File: config.mk
export PLATFORM = asap7
export DESIGN_NAME = uart_tx_frame_ctrl_flat
export DESIGN_NICKNAME = d
export VERILOG_FILES = /design/src/rtl/uart_tx_pkg.sv /design/src/rtl/uart_tx_frame_ctrl_if.sv /design/src/rtl/uart_tx_serializer.sv /design/src/rtl/uart_tx_frame_ctrl.sv /design/src/flat_wrapper.sv
export SDC_FILE = /design/constraint.sdc
export NUM_CORES = 1
export LEC_CHECK = 0
export BUFFER_PORTS_ARGS = -buffer_cell BUFx3_ASAP7_75t_R
export CORE_ASPECT_RATIO = 1.75
export CORE_MARGIN = 2
export CORE_UTILIZATION = 46
export CORNER = BC
export CTS_CLUSTER_DIAMETER = 50
export DETAILED_ROUTE_END_ITERATION = 8
export PLACE_DENSITY = 0.68
export RECOVER_POWER = 25
export SETUP_SLACK_MARGIN = 2.0
export SYNTH_ARGS = -nofsm -noshare
export SYNTH_HDL_FRONTEND = slang
export SYNTH_SLANG_ARGS = --single-unit
File: constraint.sdc
# times in ps, capacitances in fF
create_clock -name CLK -period 200 [get_ports CLK]
set_input_delay 10 -clock CLK [delete_from_list [all_inputs] [get_ports CLK]]
set_output_delay 10 -clock CLK [all_outputs]
set_load 3 [all_outputs]
File: src/rtl/uart_tx_pkg.sv
// Shared definitions for the UART transmit path: mux select codes, frame
// FSM states and parity type constants, used by the frame controller and the TX mux.
package uart_tx_pkg;

  localparam int MAX_DATA_WIDTH = 9;

  localparam logic [1:0] SEL_START = 2'b00;
  localparam logic [1:0] SEL_STOP  = 2'b01;
  localparam logic [1:0] SEL_DATA  = 2'b10;
  localparam logic [1:0] SEL_PAR   = 2'b11;

  localparam logic PAR_EVEN = 1'b0;
  localparam logic PAR_ODD  = 1'b1;

  typedef enum logic [2:0] {
    IDLE   = 3'd0,
    START  = 3'd1,
    DATA   = 3'd2,
    PARITY = 3'd3,
    STOP   = 3'd4
  } state_t;

  // Zero-extension to MAX_DATA_WIDTH leaves the XOR-reduction unchanged.
  function automatic logic calc_parity(input logic [MAX_DATA_WIDTH-1:0] data,
                                       input logic par_typ);
    calc_parity = (par_typ == PAR_ODD) ? ~(^data) : (^data);
  endfunction

endpackage

File: src/rtl/uart_tx_frame_ctrl_if.sv
// Producer-facing request bundle and serial-side outputs of the UART TX frame controller.
interface uart_tx_frame_ctrl_if #(
  parameter int DATA_WIDTH = 8
);
  logic [DATA_WIDTH-1:0] P_DATA;
  logic                  DATA_VALID;
  logic                  PAR_EN;
  logic                  PAR_TYP;
  logic [1:0]            mux_sel;
  logic                  ser_data;
  logic                  par_bit;
  logic                  busy;

  modport master (
    output P_DATA, DATA_VALID, PAR_EN, PAR_TYP,
    input  mux_sel, ser_data, par_bit, busy
  );

  modport slave (
    input  P_DATA, DATA_VALID, PAR_EN, PAR_TYP,
    output mux_sel, ser_data, par_bit, busy
  );
endinterface

File: src/rtl/uart_tx_serializer.sv
// Payload shift register and bit counter; flags the final data bit of a frame.
module uart_tx_serializer #(
  parameter int DATA_WIDTH = 8
) (
  input  logic                  CLK,
  input  logic                  RST,
  input  logic                  i_load,
  input  logic                  i_shift,
  input  logic [DATA_WIDTH-1:0] i_data,
  output logic                  o_ser_bit,
  output logic                  o_next_bit,
  output logic                  o_ser_done
);
  localparam int CNT_W = $clog2(DATA_WIDTH + 1);

  logic [DATA_WIDTH-1:0] r_shift;
  logic [CNT_W-1:0]      r_cnt;

  // Load on accept, shift LSB-first while the FSM is in DATA.
  always_ff @(posedge CLK or negedge RST) begin
    if (!RST) begin
      r_shift <= {DATA_WIDTH{1'b0}};
      r_cnt   <= {CNT_W{1'b0}};
    end else if (i_load) begin
      r_shift <= i_data;
      r_cnt   <= {CNT_W{1'b0}};
    end else if (i_shift) begin
      r_shift <= {1'b0, r_shift[DATA_WIDTH-1:1]};
      r_cnt   <= r_cnt + CNT_W'(1);
    end else begin
      r_shift <= r_shift;
      r_cnt   <= r_cnt;
    end
  end

  assign o_ser_bit  = r_shift[0];
  assign o_next_bit = r_shift[1];
  assign o_ser_done = i_shift && (r_cnt == CNT_W'(DATA_WIDTH - 1));

endmodule

File: src/rtl/uart_tx_frame_ctrl.sv
// UART TX frame sequencer: start, LSB-first data, optional parity, stop.
// All outputs are registered alongside the state so nothing is combinational from inputs.
module uart_tx_frame_ctrl
  import uart_tx_pkg::*;
#(
  parameter int DATA_WIDTH = 8
) (
  input  logic                CLK,
  input  logic                RST,
  uart_tx_frame_ctrl_if.slave bus
);
  state_t     r_state;
  logic [1:0] r_mux_sel;
  logic       r_ser_data;
  logic       r_par_bit;
  logic       r_busy;
  logic       r_par_en;

  logic w_accept;
  logic w_shift_en;
  logic w_ser_bit;
  logic w_next_bit;
  logic w_ser_done;

  assign w_accept   = (r_state == IDLE) && bus.DATA_VALID;
  assign w_shift_en = (r_state == DATA);

  uart_tx_serializer #(
    .DATA_WIDTH (DATA_WIDTH)
  ) u_serializer (
    .CLK        (CLK),
    .RST        (RST),
    .i_load     (w_accept),
    .i_shift    (w_shift_en),
    .i_data     (bus.P_DATA),
    .o_ser_bit  (w_ser_bit),
    .o_next_bit (w_next_bit),
    .o_ser_done (w_ser_done)
  );

  // Frame FSM; ser_data is loaded with the bit the shift register will present next cycle.
  always_ff @(posedge CLK or negedge RST) begin
    if (!RST) begin
      r_state    <= IDLE;
      r_mux_sel  <= SEL_STOP;
      r_ser_data <= 1'b0;
      r_par_bit  <= 1'b0;
      r_busy     <= 1'b0;
      r_par_en   <= 1'b0;
    end else begin
      case (r_state)
        IDLE: begin
          r_ser_data <= 1'b0;
          if (bus.DATA_VALID) begin
            r_state   <= START;
            r_mux_sel <= SEL_START;
            r_busy    <= 1'b1;
            r_par_en  <= bus.PAR_EN;
            r_par_bit <= calc_parity(MAX_DATA_WIDTH'(bus.P_DATA), bus.PAR_TYP);
          end else begin
            r_state   <= IDLE;
            r_mux_sel <= SEL_STOP;
            r_busy    <= 1'b0;
          end
        end
        START: begin
          r_state    <= DATA;
          r_mux_sel  <= SEL_DATA;
          r_ser_data <= w_ser_bit;
          r_busy     <= 1'b1;
        end
        DATA: begin
          r_busy <= 1'b1;
          if (w_ser_done) begin
            r_ser_data <= 1'b0;
            if (r_par_en) begin
              r_state   <= PARITY;
              r_mux_sel <= SEL_PAR;
            end else begin
              r_state   <= STOP;
              r_mux_sel <= SEL_STOP;
            end
          end else begin
            r_state    <= DATA;
            r_mux_sel  <= SEL_DATA;
            r_ser_data <= w_next_bit;
          end
        end
        PARITY: begin
          r_state    <= STOP;
          r_mux_sel  <= SEL_STOP;
          r_ser_data <= 1'b0;
          r_busy     <= 1'b1;
        end
        STOP: begin
          r_state    <= IDLE;
          r_mux_sel  <= SEL_STOP;
          r_ser_data <= 1'b0;
          r_busy     <= 1'b0;
        end
        default: begin
          r_state    <= IDLE;
          r_mux_sel  <= SEL_STOP;
          r_ser_data <= 1'b0;
          r_busy     <= 1'b0;
        end
      endcase
    end
  end

  assign bus.mux_sel  = r_mux_sel;
  assign bus.ser_data = r_ser_data;
  assign bus.par_bit  = r_par_bit;
  assign bus.busy     = r_busy;

endmodule

File: src/flat_wrapper.sv
// flat-port wrapper written by rule: the top's interface ports become plain ports
module uart_tx_frame_ctrl_flat import uart_tx_pkg::*;
#(
  parameter int DATA_WIDTH = 8
)
  (CLK, RST, bus_P_DATA, bus_DATA_VALID, bus_PAR_EN, bus_PAR_TYP, bus_mux_sel, bus_ser_data, bus_par_bit, bus_busy);
  uart_tx_frame_ctrl_if #(.DATA_WIDTH(DATA_WIDTH)) bus_i ();
  input  logic CLK;
  input  logic RST;
  input wire logic [$bits(bus_i.P_DATA)-1:0] bus_P_DATA;
  input wire logic [$bits(bus_i.DATA_VALID)-1:0] bus_DATA_VALID;
  input wire logic [$bits(bus_i.PAR_EN)-1:0] bus_PAR_EN;
  input wire logic [$bits(bus_i.PAR_TYP)-1:0] bus_PAR_TYP;
  output wire logic [$bits(bus_i.mux_sel)-1:0] bus_mux_sel;
  output wire logic [$bits(bus_i.ser_data)-1:0] bus_ser_data;
  output wire logic [$bits(bus_i.par_bit)-1:0] bus_par_bit;
  output wire logic [$bits(bus_i.busy)-1:0] bus_busy;
  assign bus_i.P_DATA = bus_P_DATA;
  assign bus_i.DATA_VALID = bus_DATA_VALID;
  assign bus_i.PAR_EN = bus_PAR_EN;
  assign bus_i.PAR_TYP = bus_PAR_TYP;
  assign bus_mux_sel = bus_i.mux_sel;
  assign bus_ser_data = bus_i.ser_data;
  assign bus_par_bit = bus_i.par_bit;
  assign bus_busy = bus_i.busy;
  uart_tx_frame_ctrl #(.DATA_WIDTH(DATA_WIDTH)) u_core (.CLK(CLK), .RST(RST), .bus(bus_i));
endmodule
File: asap7_excerpts/config.mk
# Some lines of asap7/config.mk
# A value set with ?= is a default, which the design's own settings replace.
export DONT_USE_CELLS          = *x1p*_ASAP7* *xp*_ASAP7*
export DONT_USE_CELLS          += SDF* ICG*
export IO_PLACER_H             ?= M4
export IO_PLACER_V             ?= M5
export MIN_ROUTING_LAYER       ?= M2
export MIN_CLK_ROUTING_LAYER   ?= M4
export MAX_ROUTING_LAYER       ?= M7
File: asap7_excerpts/tech.lef
# Some lines of asap7/lef/asap7_tech_1x_201209.lef
LAYER M1
  TYPE ROUTING ;
  DIRECTION VERTICAL ;
  PITCH 0.036 ;
  WIDTH 0.018 ;
END M1
LAYER M2
  TYPE ROUTING ;
  DIRECTION HORIZONTAL ;
  WIDTH 0.018 ;
  PITCH 0.045 0.036 ;
END M2
LAYER M3
  TYPE ROUTING ;
  DIRECTION VERTICAL ;
  PITCH 0.036 ;
  WIDTH 0.018 ;
END M3
LAYER M4
  TYPE ROUTING ;
  DIRECTION HORIZONTAL ;
  PITCH 0.048 ;
  WIDTH 0.024 ;
END M4
LAYER M5
  TYPE ROUTING ;
  DIRECTION VERTICAL ;
  PITCH 0.048 ;
  WIDTH 0.024 ;
END M5
LAYER M6
  TYPE ROUTING ;
  DIRECTION HORIZONTAL ;
  PITCH 0.064 ;
  WIDTH 0.032 ;
END M6
LAYER M7
  TYPE ROUTING ;
  DIRECTION VERTICAL ;
  PITCH 0.064 ;
  WIDTH 0.032 ;
  TYPE ROUTING ;
  DIRECTION VERTICAL ;
END M7
# Some lines of asap7/lef/asap7sc7p5t_28_R_1x_220121a.lef
SITE asap7sc7p5t
  CLASS CORE ;
  SIZE 0.054 BY 0.270 ;
END asap7sc7p5t
File: asap7_excerpts/setRC.tcl
# Some lines of asap7/setRC.tcl
# kohm/um and fF/um, for estimates until the routed wires are extracted.
set_layer_rc -layer M2 -resistance 4.62311E-02 -capacitance 1.84542E-01
set_layer_rc -layer M3 -resistance 3.63251E-02 -capacitance 1.53955E-01
set_layer_rc -layer M4 -resistance 2.03083E-02 -capacitance 1.89434E-01
set_layer_rc -layer M5 -resistance 1.93005E-02 -capacitance 1.71593E-01
set_layer_rc -layer M6 -resistance 1.18619E-02 -capacitance 1.76146E-01
set_layer_rc -layer M7 -resistance 1.25311E-02 -capacitance 1.47030E-01
set_wire_rc -signal -resistance 3.23151E-02 -capacitance 1.73323E-01
set_wire_rc -clock -resistance 5.13971E-02 -capacitance 1.44549E-01
File: asap7_excerpts/cells.lib
/* Excerpt of the cell library that the flow read, with its values unchanged. It holds, for a
   selection of cell families, the type with the most instances after synthesis of run 1. Some cells
   of the worst setup path after synthesis of run 1 are included. Delay tables are given for some
   arcs of that path, cut to the rows and columns near its slews and loads. Where several tables fit
   an arc's edges, the slowest sets its delay; tables that set no delay on this path are left out.
   All files have the units and conditions of the first. Everything else is left out. */
/* asap7/lib/NLDM/asap7sc7p5t_AO_RVT_FF_nldm_211120.lib.gz */
library (asap7sc7p5t_AO_RVT_FF_nldm_211120) {
  delay_model : table_lookup;
  capacitive_load_unit (1,ff);
  leakage_power_unit : "1pW";
  time_unit : "1ps";
  voltage_unit : "1V";
  nom_temperature : 0;
  nom_voltage : 0.77;
  operating_conditions (PVT_0P77V_0C) {
    process : 1;
    temperature : 0;
    voltage : 0.77;
  }
  lu_table_template (delay_template_7x7_x1) {
    variable_1 : input_net_transition;
    variable_2 : total_output_net_capacitance;
  }
  cell (AO21x2_ASAP7_75t_R) {
    area : 0.10206;
    pin (Y) {
      direction : output;
      function : "(A1 * A2) + (B)";
      max_capacitance : 92.16;
      timing () {
        related_pin : "B";
        timing_sense : positive_unate;
        timing_type : combinational;
        when : "(!A1 * !A2)";
        cell_rise (delay_template_7x7_x1) {
          index_1 ("5, 10, 20");
          index_2 ("1.44, 2.88");
          values ( \
            "11.7971, 13.9988", \
            "13.3246, 15.5158", \
            "16.0023, 18.182" \
          );
        }
      }
    }
    pin (A1) {
      direction : input;
      capacitance : 0.619635;
    }
    pin (A2) {
      direction : input;
      capacitance : 0.635558;
    }
    pin (B) {
      direction : input;
      capacitance : 0.635811;
    }
  }
}
/* asap7/lib/NLDM/asap7sc7p5t_INVBUF_RVT_FF_nldm_220122.lib.gz */
library (asap7sc7p5t_INVBUF_RVT_FF_nldm_211120) {
  lu_table_template (delay_template_7x7_x1) {
    variable_1 : input_net_transition;
    variable_2 : total_output_net_capacitance;
  }
  cell (INVx1_ASAP7_75t_R) {
    area : 0.04374;
    leakage_power () {
      value : 32.6162;
    }
    pin (Y) {
      direction : output;
      function : "!A";
      max_capacitance : 46.08;
      timing () {
        related_pin : "A";
        timing_sense : negative_unate;
        timing_type : combinational;
        cell_fall (delay_template_7x7_x1) {
          index_1 ("10, 20, 40");
          index_2 ("2.88, 5.76");
          values ( \
            "11.3697, 17.9746", \
            "14.3589, 21.2492", \
            "18.6943, 27.2499" \
          );
        }
      }
    }
    pin (A) {
      direction : input;
      capacitance : 0.683716;
    }
  }
}
/* asap7/lib/NLDM/asap7sc7p5t_SIMPLE_RVT_FF_nldm_211120.lib.gz */
library (asap7sc7p5t_SIMPLE_RVT_FF_nldm_250407) {
  lu_table_template (delay_template_7x7) {
    variable_1 : input_net_transition;
    variable_2 : total_output_net_capacitance;
  }
  cell (AND2x2_ASAP7_75t_R) {
    area : 0.08748;
    cell_leakage_power : 91.3895;
    leakage_power () {
      value : 91.3895;
    }
    pin (Y) {
      direction : output;
      function : "(A * B)";
      max_capacitance : 92.16;
      timing () {
        related_pin : "B";
        timing_sense : positive_unate;
        timing_type : combinational;
        cell_fall (delay_template_7x7) {
          index_1 ("5, 10");
          index_2 ("1.44, 2.88");
          values ( \
            "13.9294, 16.1726", \
            "15.5715, 17.8149" \
          );
        }
      }
    }
    pin (A) {
      direction : input;
      capacitance : 0.565527;
    }
    pin (B) {
      direction : input;
      capacitance : 0.577011;
    }
  }
  cell (OR3x1_ASAP7_75t_R) {
    area : 0.08748;
    pin (Y) {
      direction : output;
      function : "(A) + (B) + (C)";
      max_capacitance : 46.08;
      timing () {
        related_pin : "B";
        timing_sense : positive_unate;
        timing_type : combinational;
        cell_fall (delay_template_7x7) {
          index_1 ("20, 40");
          index_2 ("0.72, 1.44");
          values ( \
            "22.4748, 25.0305", \
            "25.9875, 28.6273" \
          );
        }
      }
    }
    pin (A) {
      direction : input;
      capacitance : 0.653695;
    }
    pin (B) {
      direction : input;
      capacitance : 0.613187;
    }
    pin (C) {
      direction : input;
      capacitance : 0.646268;
    }
  }
}
/* asap7/lib/NLDM/asap7sc7p5t_SEQ_RVT_FF_nldm_220123.lib */
library (asap7sc7p5t_SEQ_RVT_FF_nldm_220123) {
  lu_table_template (delay_template_7x7) {
    variable_1 : input_net_transition;
    variable_2 : total_output_net_capacitance;
  }
  cell (DFFASRHQNx1_ASAP7_75t_R) {
    area : 0.37908;
    leakage_power () {
      value : 190.671;
    }
    pin (QN) {
      direction : output;
      function : "IQN";
      max_capacitance : 46.08;
      timing () {
        related_pin : "CLK";
        timing_sense : non_unate;
        timing_type : rising_edge;
        cell_rise (delay_template_7x7) {
          index_1 ("5, 10, 20");
          index_2 ("2.88, 5.76");
          values ( \
            "46.3054, 55.9834", \
            "47.8334, 57.5094", \
            "50.5411, 60.2201" \
          );
        }
      }
    }
    pin (CLK) {
      direction : input;
      capacitance : 0.503152;
    }
    pin (D) {
      direction : input;
      capacitance : 0.623429;
    }
    pin (RESETN) {
      direction : input;
      capacitance : 0.802909;
    }
    pin (SETN) {
      direction : input;
      capacitance : 1.16446;
    }
    ff (IQN,IQNN) {
      clear : "!SETN";
      clocked_on : "CLK";
      next_state : "!D";
      preset : "!RESETN";
    }
  }
}
Word level (Yosys, flattened, before mapping)
Index checks and enable logic that the tools add are counted.
- add/sub/neg operators: 1
- equal/unequal tests: 4
- muxes and demuxes: 17
- bitwise logic cells: 1
- reduce and logical (&&, ||, !) cells: 7
- operators by type and width (operator ; count):
    two-way mux 8 bit ; 2
    case mux 3 bit (4 select lines) ; 1
    parity 9 bit ; 1
    two-way mux 4 bit ; 2
    equality test 3 x 2 -> 1 bit, second input constant ; 2
    two-way mux 3 bit ; 2
    case mux 2 bit (3 select lines) ; 1
    two-way mux 1 bit ; 5
    adder 4 x 1 -> 4 bit, second input constant ; 1
    equality test 4 x 3 -> 1 bit, second input constant ; 1
    two-way mux 2 bit ; 2
    case mux 1 bit (2 select lines) ; 2
    equality test 3 x 1 -> 1 bit, second input constant ; 1
    logical NOT 3 bit ; 1
    OR reduction 3 bit ; 1
    logical AND 1 bit ; 2
    AND reduction 2 bit ; 1
    nonzero test 2 bit ; 1
    NOT 1 bit ; 1
- bits in registers: 21
- input bits: 13
- output and inout port bits: 5
- word-level logic and storage cells: 38

Logic depth before layout (Yosys ltp)
Gate-level depths: netlist of run 1.
- word-level depth: 4
- mapped depth: 7

Cells and area by module
A second synthesis of run 1 with hierarchy kept.
- cells, all modules: 110
- area total of the unflattened synthesis: 15.819 sq um
- modules (own cells, without submodules) (module ; instances ; cells an instance ; area each (sq um) ; sequential area each (sq um)):
    uart_tx_serializer ; 1 ; 61 ; 8.923 ; 4.549
    uart_tx_frame_ctrl ; 1 ; 49 ; 6.896 ; 3.033

Worst setup path before layout of run 1
No wires, ideal clock.
- path type: register to register
- from: reg u_core.r_state[2]
- to: reg u_core.u_serializer.r_shift[1]
- arrival: 148.0 ps
- setup slack: 37.4 ps
- stages on the path, launching flop included: 7
- cells stage by stage: DFFASRHQNx1 > INVx1 > OR3x1 > BUFx6f > AND2x2 > AOI211x1 > AO21x2
- cells in the longest elaborated chain, start to end: 3
- ends and longest elaborated chain (what ; line ; RTL):
    start: declaration ; uart_tx_frame_ctrl.sv:12 ; state_t r_state;
    start signal: assignment ; uart_tx_frame_ctrl.sv:44 ; r_state <= IDLE;
    start signal: assignment ; uart_tx_frame_ctrl.sv:55 ; r_state <= START;
    start signal: assignment ; uart_tx_frame_ctrl.sv:61 ; r_state <= IDLE;
    logical NOT 3 bit ; uart_tx_frame_ctrl.sv:25 ; assign w_accept = (r_state == IDLE) && bus.DATA_VALID;
    logical AND 1 bit ; uart_tx_frame_ctrl.sv:25 ;
    two-way mux 8 bit / nonzero test 2 bit (equally long branches) ; - ;
    end signal: assignment ; uart_tx_serializer.sv:22 ; r_shift <= {DATA_WIDTH{1'b0}};
    end signal: assignment ; uart_tx_serializer.sv:25 ; r_shift <= i_data;
    end signal: assignment ; uart_tx_serializer.sv:28 ; r_shift <= {1'b0, r_shift[DATA_WIDTH-1:1]};
    end: declaration ; uart_tx_serializer.sv:16 ; logic [DATA_WIDTH-1:0] r_shift;
Several ways; a longest one is shown, not always the timed one.
A chain may end at the register's enable or synchronous reset.

Worst setup path after layout of run 1
- from: reg u_core.r_state[1]
- to: reg u_core.u_serializer.r_shift[5]
Same word-level chain as after synthesis.

The excerpt's cells in the synthesized netlist of run 1
- instances and area (cell type ; count ; total area (sq um)):
    DFFASRHQNx1 ; 20 ; 7.582
    INVx1 ; 10 ; 0.437
    AND2x2 ; 8 ; 0.700
    AO21x2 ; 6 ; 0.612
    OR3x1 ; 5 ; 0.437
    other types (23) ; 53 ; 6.707
    all cells ; 102 ; 16.475

Slew, load and delay along the worst setup path after synthesis of run 1
No wires, ideal clock.
- path type: register to register
- clock arrival at the launching flip-flop: 0.0 ps
- arcs (cell type ; pins ; edge in and out ; slew at the input (ps) ; fanout ; output load (fF) ; arc delay (ps)):
    DFFASRHQNx1 ; CLK->QN ; rise->rise ; 0.0 ; 6 ; 4.74 ; 51.0
    INVx1 ; A->Y ; rise->fall ; 38.0 ; 3 ; 2.94 ; 18.4
    OR3x1 ; B->Y ; fall->fall ; 22.9 ; 1 ; 1.33 ; 25.2
    BUFx6f ; A->Y ; fall->fall ; 11.9 ; 9 ; 6.91 ; 16.1
    AND2x2 ; B->Y ; fall->fall ; 9.4 ; 1 ; 0.98 ; 14.6
    AOI211x1 ; B->Y ; fall->rise ; 6.4 ; 1 ; 0.63 ; 9.3
    AO21x2 ; B->Y ; rise->rise ; 14.4 ; 1 ; 0.62 ; 13.3
- arrival: 148.0 ps
- required time: 185.4 ps
- setup slack: 37.4 ps

==> results.py, run 1 <==
metrics = {
    "worst_setup_path": {
        "worst_ep_required_time_ps": 232,
        "timing_worst_setup_path_type": "flip-flop to flip-flop",
        "reg2reg_depth": 4,
        "cp.buffers_inverters": 1,
        "slowest_delay_ps": 66,
        "cp_cell_sequence": "AND4x1 > BUFx6f > AOI211x1 > AO21x2",
        "rr_startpoint": "u_core.r_state[1]",
        "r2r-end": "u_core.u_serializer.r_shift[5]",
        "cp_slowest_cell": "DFFASRHQNx1",
        "cp.arrival_ps": 211,
        "end_kind": "flip-flop",
        "rrSetupSlack_ps": 21,
        "path_delay_family": "flip-flops",
        "crit_path_start_kind": "flip-flop",
        "worst-path-max-fanout": 19,
    },
    "grt": {
        "grt_first_pass_wirelength_um": 465,
        "grt_start_max_net_pins": 21,
        "first_global_vias": 1070,
        "groute.usage.overall_pct": 3.561,
        "grt-ovfl-total": 0,
    },
    "timing": {
        "finalSetupViolations": 0,
        "maxSlewHeadroom_pct": 76.33,
        "finalMaxSlewViolations": 0,
        "report.final.hold_viol_count": 1,
        "rsz0062_at_grt": "false",
        "fin_setup_tns_ps": 0,
        "fmax_ghz": 5.581,
        "worst_clock_skew_ps": 2.576,
        "min_period_ps": 179.2,
        "whs_ps": -0.7766,
        "layout_worst_path_cycle_share_pct": 89.60,
        "tightestPinTransition_ps": 75.74,
    },
    "cells_and_area": {
        "finish.net_count": 174,
        "register_area_um2": 7.582,
        "area_growth_syn_to_layout_pct": 32.39,
        "multi_input_comb_area_um2": 7.348,
        "final.fill_count": 170,
        "drive_gt1_share_pct": 45.00,
        "num_antenna_cells": 0,
    },
    "placement": {
        "gp_congestion": 0.5258,
        "hpwlAfterDp_um": 220.6,
        "port-buffer-count": 17,
    },
    "run_status": {
        "run_status": "complete, but fails checks",
        "failed_checks": "hold timing",
    },
    "synth": {
        "ys_types": 28,
        "post_synth_instance_area_um2": 16.48,
        "synth-warning-count": 1,
        "postSynthRegisterBits": 20,
        "seq_area_frac_synth_pct": 46.02,
        "avgSynthCellArea_um2": 0.1615,
        "post_synth_inst_count": 102,
    },
    "die": {
        "core_region_area_um2": 33.48,
        "die_height_um": 11.92,
        "placementRows": 28,
        "initial_core_util_pct": 49.21,
        "floorplan.die_area_um2": 101.6,
        "num_io_pins": 18,
        "die_width_um": 8.523,
    },
    "route": {
        "route.detailed.vias_per_inst": 4.921,
        "drt.antenna.violating_nets": 0,
        "drt_first_iter_violations": 9,
        "route.m4.wl_um": 26,
        "route.vias.total": 1063,
        "detail_route.drc_violations": 0,
        "highest-signal-layer": "M5",
        "wl_m2_um": 89,
        "routed-wl-m3_um": 152,
        "drt_pass1_iterations": 3,
        "drt-wirelength-per-cell_um": 1.282,
        "totalWireLength_um": 277,
    },
    "cts": {
        "post_cts.repair.setup_buffers": 0,
        "htreeDepth": 1,
        "cts_made_buffers": 3,
        "cts_num_sinks": 20,
        "clk_path_buf_depth": 2,
        "post_cts.resized_instances": 0,
        "cts_tree": "done",
        "clkLatencyLatePin_ps": 34,
        "cts.reportedPaths.clkPinSlew_ps": 24,
        "root_buffer": "BUFx2",
    },
    "power": {
        "power.ir.vdd_worst_v": 0.009823,
        "pwr_density_cell_nw_per_um2": 37280,
        "power.static_leakage_nw": 10.33,
    },
    "min_path": {
        "holdCritPathClass": "input pin to async pin",
    },
    "job": {
        "drv.max_cap_violation_count": 0,
    },
}
==> cell usage after synthesis, drive strengths merged <==
cell	number	area (um2)
XOR2	2	0.3208
AND2	8	0.6998
BUF	7	0.9477
OAI21	1	0.1166
OR3	5	0.4374
AND4	1	0.1021
AO21	11	1.050
OR4	1	0.1021
AO22	1	0.1312
NAND2	2	0.1750
AO221	1	0.1604
INV	11	0.5540
AND3	3	0.3791
DFFASRHQN	20	7.582
AOI211	6	1.050
XNOR2	8	1.327
OA21	2	0.2041
TIEHI	1	0.04374
AOI21	2	0.2333
NOR3	1	0.1604
NOR2	8	0.6998
==> where the power goes <==
group | leakage [nW] | internal (mW) | total [mW] | switching (mW)
combinational | 7.79 | 0.234 | 0.433 | 0.199
clock | 0.283 | 0.0429 | 0.0890 | 0.0461
sequential | 2.26 | 0.237 | 0.291 | 0.0538
total | 10.3 | 0.515 | 0.813 | 0.299
==> metrics by stage <==
step / total power, mW / utilization, % / cell area (um2) / setup slack (ps) / cells
floorplan: 0.6869 / - / 17.31 / 37.42 / 121
global placement: 0.7188 / 59.67 / 19.97 / 28.92 / 192
detailed placement: 0.7238 / 59.67 / 19.97 / 27.53 / 192
CTS: 0.8193 / 64.55 / 21.61 / 23.97 / 213
global route: 0.8439 / 65.16 / 21.81 / 18.27 / 216
finish: 0.8132 / 65.16 / 21.81 / 20.81 / 216
==> worst reg2reg max path: cells and delay by family (launching register included) <==
kind,cells,stage delay [ps]
buf+inv,1,26
simple gates,1,47
compound gates,2,39
flops,1,66
==> state kept, by name, indices dropped and copies added (netlist names) <==
register	flops
u_core.r_state	3
u_core.u_serializer.r_shift	8
u_core.u_serializer.r_cnt	4
u_core.r_par_en	1
u_core.bus.par_bit	1
u_core.bus.mux_sel	1
u_core.bus.ser_data	1
u_core.bus.busy	1
==> cells in the final DEF (no fill, tap or decap), types with 2 or more instances in the layout <==
master       netlist  layout
NOR2x1             8       8
NAND2x1            2       2
AO21x2             6       6
BUFx3              2      20
INVx1             10      10
AOI21x1            2       2
XNOR2x2            5       5
AO21x1             5       5
OR3x1              5       5
XOR2x2             2       2
XNOR2x1            3       3
AND3x1             2       2
BUFx2              1      24
TIEHIx1            1      20
AOI211x1           6       6
OA21x2             2       2
AND2x2             8       8
DFFASRHQNx1       20      20
==> per-layer routing <==
layer,up-vias,GRT usage (%)
M2,596,6.037
M7,-,0
M5,0,1.296
M6,0,0
M3,34,7.953
M1,423,-
M4,10,1.884
==> how the worst max path moves through the flow <==
stage                                                end               from  depth (start not counted)
after floorplan           u_core.u_serializer.r_shift[1]  u_core.r_state[2]                          6
after global placement    u_core.u_serializer.r_shift[5]  u_core.r_state[1]                          4
after detailed placement  u_core.u_serializer.r_shift[5]  u_core.r_state[1]                          4
after CTS                 u_core.u_serializer.r_shift[5]  u_core.r_state[1]                          4
after global routing      u_core.u_serializer.r_shift[4]  u_core.r_state[1]                          4
final                     u_core.u_serializer.r_shift[5]  u_core.r_state[1]                          4
==> cell families after synthesis <==
family	synth area share [%]
AOI/OAI and AO/OA	17.88
and+or+nand+nor	16.73
buffers and inverters	9.115
DFF	46.02
other	0.2655
xor gates and xnor gates	10.00
==> area by class of cell <==
type,count,area share [%]
clock buffer,4,1.805
inverter,11,2.540
multi-input combinational,63,33.69
sequential,20,34.76
tap,56,7.487
tie,20,4.011
timing repair buffer,42,15.71
==> repair_timing <==
item | in CTS | in global routing
hold endpoints to repair | 29 | 3
setup endpoints to repair | 0 | 0
hold buffers | 17 | 3
(Power assumes the default switching activity.)
==> run 2, diff against run 1 <==
==> constraint.sdc (replaced) <==
# times in ps, capacitances in fF
create_clock -name CLK -period 220 [get_ports CLK]
set_input_delay 11 -clock CLK [delete_from_list [all_inputs] [get_ports CLK]]
set_output_delay 11 -clock CLK [all_outputs]
set_load 3 [all_outputs]
==> results.py, run 2 (synthesized netlist as in run 1, its figures left out) <==
metrics = {
    "cells_and_area": {
        "area_growth_syn_to_layout_pct": 25.67,
        "finish.net_count": 162,
        "final.fill_count": 175,
        "reg_top3": "u_core.u_serializer.r_shift (8), u_core.u_serializer.r_cnt (4), u_core.r_state (3)",
        "registers.top_by_ff_count": "u_core.u_serializer.r_shift",
        "largest_register_ff_count": 8,
        "register_area_um2": 7.582,
        "stdcell_area_um2": 20.70,
        "drive_gt1_share_pct": 40.14,
        "fin_util_pct": 61.85,
        "num_antenna_cells": 0,
        "multi_input_comb_area_um2": 7.348,
        "final_cell_mix": "DFFASRHQNx1 (20), TIEHIx1 (20), BUFx2 (16), BUFx3 (16), INVx1 (10)",
    },
    "worst_setup_path": {
        "end_kind": "flip-flop",
        "path_delay_family": "simple AND/OR/NAND/NOR gates",
        "slowest_delay_ps": 59,
        "worst-path-max-fanout": 9,
        "worst_ep_required_time_ps": 241,
        "cp.arrival_ps": 209,
        "cp_slowest_cell": "DFFASRHQNx1",
        "cp.buffers_inverters": 1,
        "crit_path_start_kind": "flip-flop",
        "cp_cell_sequence": "INVx1 > OR3x1 > AND2x2 > AOI211x1 > AO21x2",
        "timing_worst_setup_path_type": "flip-flop to flip-flop",
    },
    "die": {
        "placementRows": 28,
        "die_height_um": 11.92,
        "floorplan.die_area_um2": 101.6,
        "initial_core_util_pct": 49.21,
        "num_io_pins": 18,
        "die_width_um": 8.523,
        "core_region_area_um2": 33.48,
    },
    "route": {
        "route.detailed.vias_per_inst": 5.158,
        "detail_route.drc_violations": 0,
        "totalWireLength_um": 285,
        "route.m4.wl_um": 24,
        "routed-wl-m3_um": 153,
        "drt.antenna.violating_nets": 0,
        "wl_m2_um": 100,
        "route.vias.total": 1047,
        "drt_first_iter_violations": 30,
        "drt_pass1_iterations": 4,
        "drt-wirelength-per-cell_um": 1.404,
    },
    "placement": {
        "placed_area_um2": 19.62,
        "gp_congestion": 0.5097,
        "placement.setup.worst_slack_ps": 37.78,
        "hpwlAfterDp_um": 219.1,
        "port-buffer-count": 17,
    },
    "grt": {
        "first_global_vias": 1054,
        "grt_first_pass_wirelength_um": 483,
        "grt-ovfl-total": 0,
        "groute.usage.overall_pct": 3.676,
        "grt_start_max_net_pins": 21,
    },
    "power": {
        "power.static_leakage_nw": 9.473,
        "total_power_after_layout_mw": 0.7005,
        "pwr_density_cell_nw_per_um2": 33830,
        "power.ir.vdd_worst_v": 0.009708,
    },
    "job": {
        "drv.max_cap_violation_count": 0,
    },
    "timing": {
        "fin_setup_tns_ps": 0,
        "maxSlewHeadroom_pct": 78.89,
        "worst_clock_skew_ps": 2.778,
        "report.final.hold_viol_count": 0,
        "finalSetupViolations": 0,
        "layout_worst_path_cycle_share_pct": 85.11,
        "tightestPinTransition_ps": 67.54,
        "finalMaxSlewViolations": 0,
        "post-route-worst-setup-slack_ps": 32.75,
        "fmax_ghz": 5.340,
        "rsz0062_at_grt": "false",
        "min_period_ps": 187.2,
    },
    "cts": {
        "clk_path_buf_depth": 2,
        "cts_made_buffers": 3,
        "cts.reportedPaths.clkPinSlew_ps": 24,
        "htreeDepth": 1,
        "root_buffer": "BUFx2",
        "cts_tree": "done",
        "clkLatencyLatePin_ps": 33,
        "cts_num_sinks": 20,
    },
    "run_status": {
        "run_status": "complete, no violations",
    },
    "min_path": {
        "holdCritPathClass": "input pin to flip-flop",
    },
}
==> run 2: worst reg2reg max path: stages, from the launching register on <==
cell	delay [ps]
DFFASRHQNx1	59
INVx1	22
OR3x1	44
AND2x2	26
AOI211x1	10
AO21x2	14
==> run 2: timing repair <==
action / CTS / global route
hold buffers: 12 / 0
gates resized for setup: 0 / 0
hold endpoints to repair: 29 / 0
setup endpoints to repair: 0 / 0
setup buffers: 0 / 0
==> run 2: power by group <==
group / switching, mW / internal, mW
Clock: 0.0397 / 0.0187
Combinational: 0.174 / 0.198
Sequential: 0.0542 / 0.216
Total: 0.268 / 0.432
==> run 2: area by class of cell <==
cell class                 instances  share of cell area [%]
tie                               20                   4.225
multi-input combinational         63                   35.49
sequential                        20                   36.62
clock buffer                       3                   1.056
tap                               56                   7.887
inverter                          11                   2.676
timing repair buffer              30                   12.04
==> run 2: final timing paths <==
check                                                     from                              to  slack (ps)  depth (start not counted)
worst max-delay path                         u_core.r_state[2]  u_core.u_serializer.r_shift[3]          33                          5
worst min-delay path                             bus_P_DATA[7]  u_core.u_serializer.r_shift[7]           1                          3
worst max register to register               u_core.r_state[2]  u_core.u_serializer.r_shift[3]          33                          5
worst min register to register  u_core.u_serializer.r_shift[0]             u_core.bus.ser_data          51                          2
max in group asynchronous                                  RST           u_core.bus.mux_sel[0]         181                          3
min in group asynchronous                                  RST             u_core.bus.ser_data           5                          3
==> run 2: metal layers <==
| metal | vias up | share of wire, % | track usage [%] |
|---|---|---|---|
| M3 | 38 | 54 | 8.013 |
| M7 | - | 0 | 0 |
| M1 | 398 | - | - |
| M6 | 0 | 0 | 0 |
| M5 | 0 | 2.5 | 1.175 |
| M4 | 9 | 8.4 | 1.591 |
| M2 | 602 | 35 | 6.936 |
==> run 2: metrics by stage <==
stage	cells	hold slack, ps
2_1_floorplan	121	-14.79
3_5_place_dp	188	14.71
5_1_grt	203	0.6810
4_1_cts	203	1.076
3_3_place_gp	188	14.68
6_report	203	1.173
==> run 3, diff against run 2 <==
--- a/config.mk
+++ b/config.mk
@@ -6,13 +6,13 @@
 export NUM_CORES = 1
 export LEC_CHECK = 0
 export BUFFER_PORTS_ARGS = -buffer_cell BUFx3_ASAP7_75t_R
-export CORE_ASPECT_RATIO = 1.75
 export CORE_MARGIN = 2
-export CORE_UTILIZATION = 46
+export CORE_UTILIZATION = 61
 export CORNER = BC
 export CTS_CLUSTER_DIAMETER = 50
 export DETAILED_ROUTE_END_ITERATION = 8
-export PLACE_DENSITY = 0.68
+export MAX_ROUTING_LAYER = M5
+export PLACE_DENSITY = 0.85
 export RECOVER_POWER = 25
 export SETUP_SLACK_MARGIN = 2.0
 export SYNTH_ARGS = -nofsm -noshare
==> results.py, run 3 (synthesized netlist as in run 1, its figures left out) <==
metrics = {
    "cells_and_area": {
        "registers.top_by_ff_count": "u_core.u_serializer.r_shift",
        "drive_gt1_share_pct": 42.11,
        "reg_top3": "u_core.u_serializer.r_shift (8), u_core.u_serializer.r_cnt (4), u_core.r_state (3)",
        "final_cell_mix": "DFFASRHQNx1 (20), TIEHIx1 (20), BUFx2 (19)",
        "num_antenna_cells": 0,
        "area_growth_syn_to_layout_pct": 24.69,
        "finish.net_count": 166,
        "largest_register_ff_count": 8,
    },
    "timing": {
        "report.final.hold_viol_count": 0,
        "tightestPinTransition_ps": 69.60,
        "fin_setup_tns_ps": 0,
        "rsz0062_at_grt": "false",
        "finalMaxSlewViolations": 0,
        "post-route-worst-setup-slack_ps": 28.00,
        "worst_clock_skew_ps": 3.451,
        "layout_worst_path_cycle_share_pct": 87.27,
        "fmax_ghz": 5.208,
        "min_period_ps": 192.0,
        "finalSetupViolations": 0,
        "maxSlewHeadroom_pct": 78.25,
    },
    "placement": {
        "gp_congestion": 0.5263,
        "hpwlAfterDp_um": 203.3,
        "port-buffer-count": 17,
        "placement.setup.worst_slack_ps": 31.86,
    },
    "route": {
        "highest-signal-layer": "M5",
        "route.detailed.vias_per_inst": 5.713,
        "wl_m2_um": 104,
        "drt-wirelength-per-cell_um": 1.505,
        "routed-wl-m3_um": 142,
        "drt_pass1_iterations": 2,
        "totalWireLength_um": 283,
        "drt_first_iter_violations": 27,
        "drt.antenna.violating_nets": 0,
        "route.vias.total": 1074,
        "route.m4.wl_um": 25,
        "detail_route.drc_violations": 0,
    },
    "cts": {
        "htreeDepth": 1,
        "root_buffer": "BUFx2",
        "cts_num_sinks": 20,
        "clkLatencyLatePin_ps": 35,
        "cts_tree": "done",
        "cts_made_buffers": 3,
        "post_cts.repair.setup_buffers": 0,
        "clk_path_buf_depth": 2,
        "cts.reportedPaths.clkPinSlew_ps": 25,
    },
    "die": {
        "num_io_pins": 18,
        "placementRows": 18,
        "floorplan.die_area_um2": 84.58,
        "initial_core_util_pct": 66.08,
        "die_height_um": 9.197,
        "core_region_area_um2": 24.93,
        "die_width_um": 9.197,
    },
    "grt": {
        "groute.usage.overall_pct": 5.453,
        "grt_start_max_net_pins": 21,
        "first_global_vias": 1006,
        "grt_first_pass_wirelength_um": 465,
        "grt-ovfl-total": 0,
    },
    "worst_setup_path": {
        "rr_startpoint": "u_core.r_state[1]",
        "worst_ep_required_time_ps": 253,
        "rrSetupSlack_ps": 28,
        "cp_cell_sequence": "AND4x1 > BUFx3 > AOI211x1 > AO21x2",
        "cp.arrival_ps": 225,
        "r2r-end": "u_core.u_serializer.r_shift[5]",
        "cp.buffers_inverters": 1,
        "reg2reg_depth": 4,
        "end_kind": "flip-flop",
        "slowest_delay_ps": 71,
        "crit_path_start_kind": "flip-flop",
        "path_delay_family": "flip-flops",
        "worst-path-max-fanout": 11,
        "timing_worst_setup_path_type": "flip-flop to flip-flop",
        "cp_slowest_cell": "DFFASRHQNx1",
    },
    "job": {
        "drv.max_cap_violation_count": 0,
    },
    "min_path": {
        "min_delay_worst_endpoint": "u_core.bus.mux_sel[0]",
        "hold_path_startpoint": "bus_DATA_VALID",
        "min_delay_path_depth": 4,
        "holdCritPathClass": "input pin to flip-flop",
    },
    "power": {
        "power.static_leakage_nw": 9.756,
        "power.ir.vdd_worst_v": 0.01697,
        "pwr_density_cell_nw_per_um2": 35200,
    },
    "run_status": {
        "run_status": "complete, no violations",
    },
}
[run 3: cell count changes in the layout (fill, tap and decap cells not counted), sizes merged]
cell,previous run,this run
BUF,33,38
[run 3: timing repair]
action	in CTS	in global routing
hold buffers	13	2
endpoints found under the hold margin	29	2
resized for setup	0	0
[run 3: worst register-to-register path, stage by stage, from the launching register on]
cell         delay, ps
DFFASRHQNx1         71
AND4x1              59
BUFx3               31
AOI211x1            10
AO21x2              21
[run 3: cell type report]
type / instances / area (um2)
inverters: 11 / 0.5540
well taps: 36 / 1.050
repair buffers: 34 / 2.741
multi-input cells: 63 / 7.348
flip-flops and latches: 20 / 7.582
tie cells: 20 / 0.8748
fillers: 117 / 4.389
clock buffers: 4 / 0.3937
[run 3: metal layers]
layer  global-route usage, %  up-vias
M7                         -        -
M6                         -        0
M5                     1.993        0
M4                     1.266       10
M3                     8.280       57
M2                     8.883      599
M1                         -      408
[run 3: metrics by stage]
stage	hold slack [ps]	cell area [um2]	cells	power [mW]	utilization (%)
after detailed placement	14.49	19.07	169	0.6400	76.49
after global routing	0.4792	20.54	188	0.7498	82.40
after CTS	0.7438	20.41	186	0.7245	81.87
after global placement	14.76	19.07	169	0.6346	76.49
final	2.240	20.54	188	0.7232	82.40
after floorplan	-14.79	17.31	121	0.6245	-
[run 3: worst max-delay path by stage]
stage                      startpoint                             end  slack (ps)  cells after the start
floorplan           u_core.r_state[2]  u_core.u_serializer.r_shift[1]          57                      6
finish              u_core.r_state[1]  u_core.u_serializer.r_shift[5]          28                      4
CTS                 u_core.r_state[1]  u_core.u_serializer.r_shift[5]          29                      4
detailed placement  u_core.r_state[1]  u_core.u_serializer.r_shift[6]          32                      4
global placement    u_core.r_state[1]  u_core.u_serializer.r_shift[2]          35                      4
global route        u_core.r_state[1]  u_core.u_serializer.r_shift[4]          25                      4
[run 3: where the power goes]
| group | switching [mW] | internal [mW] |
|---|---|---|
| registers | 0.0538 | 0.216 |
| logic | 0.175 | 0.199 |
| clock network | 0.0410 | 0.0389 |
| total | 0.269 | 0.454 |
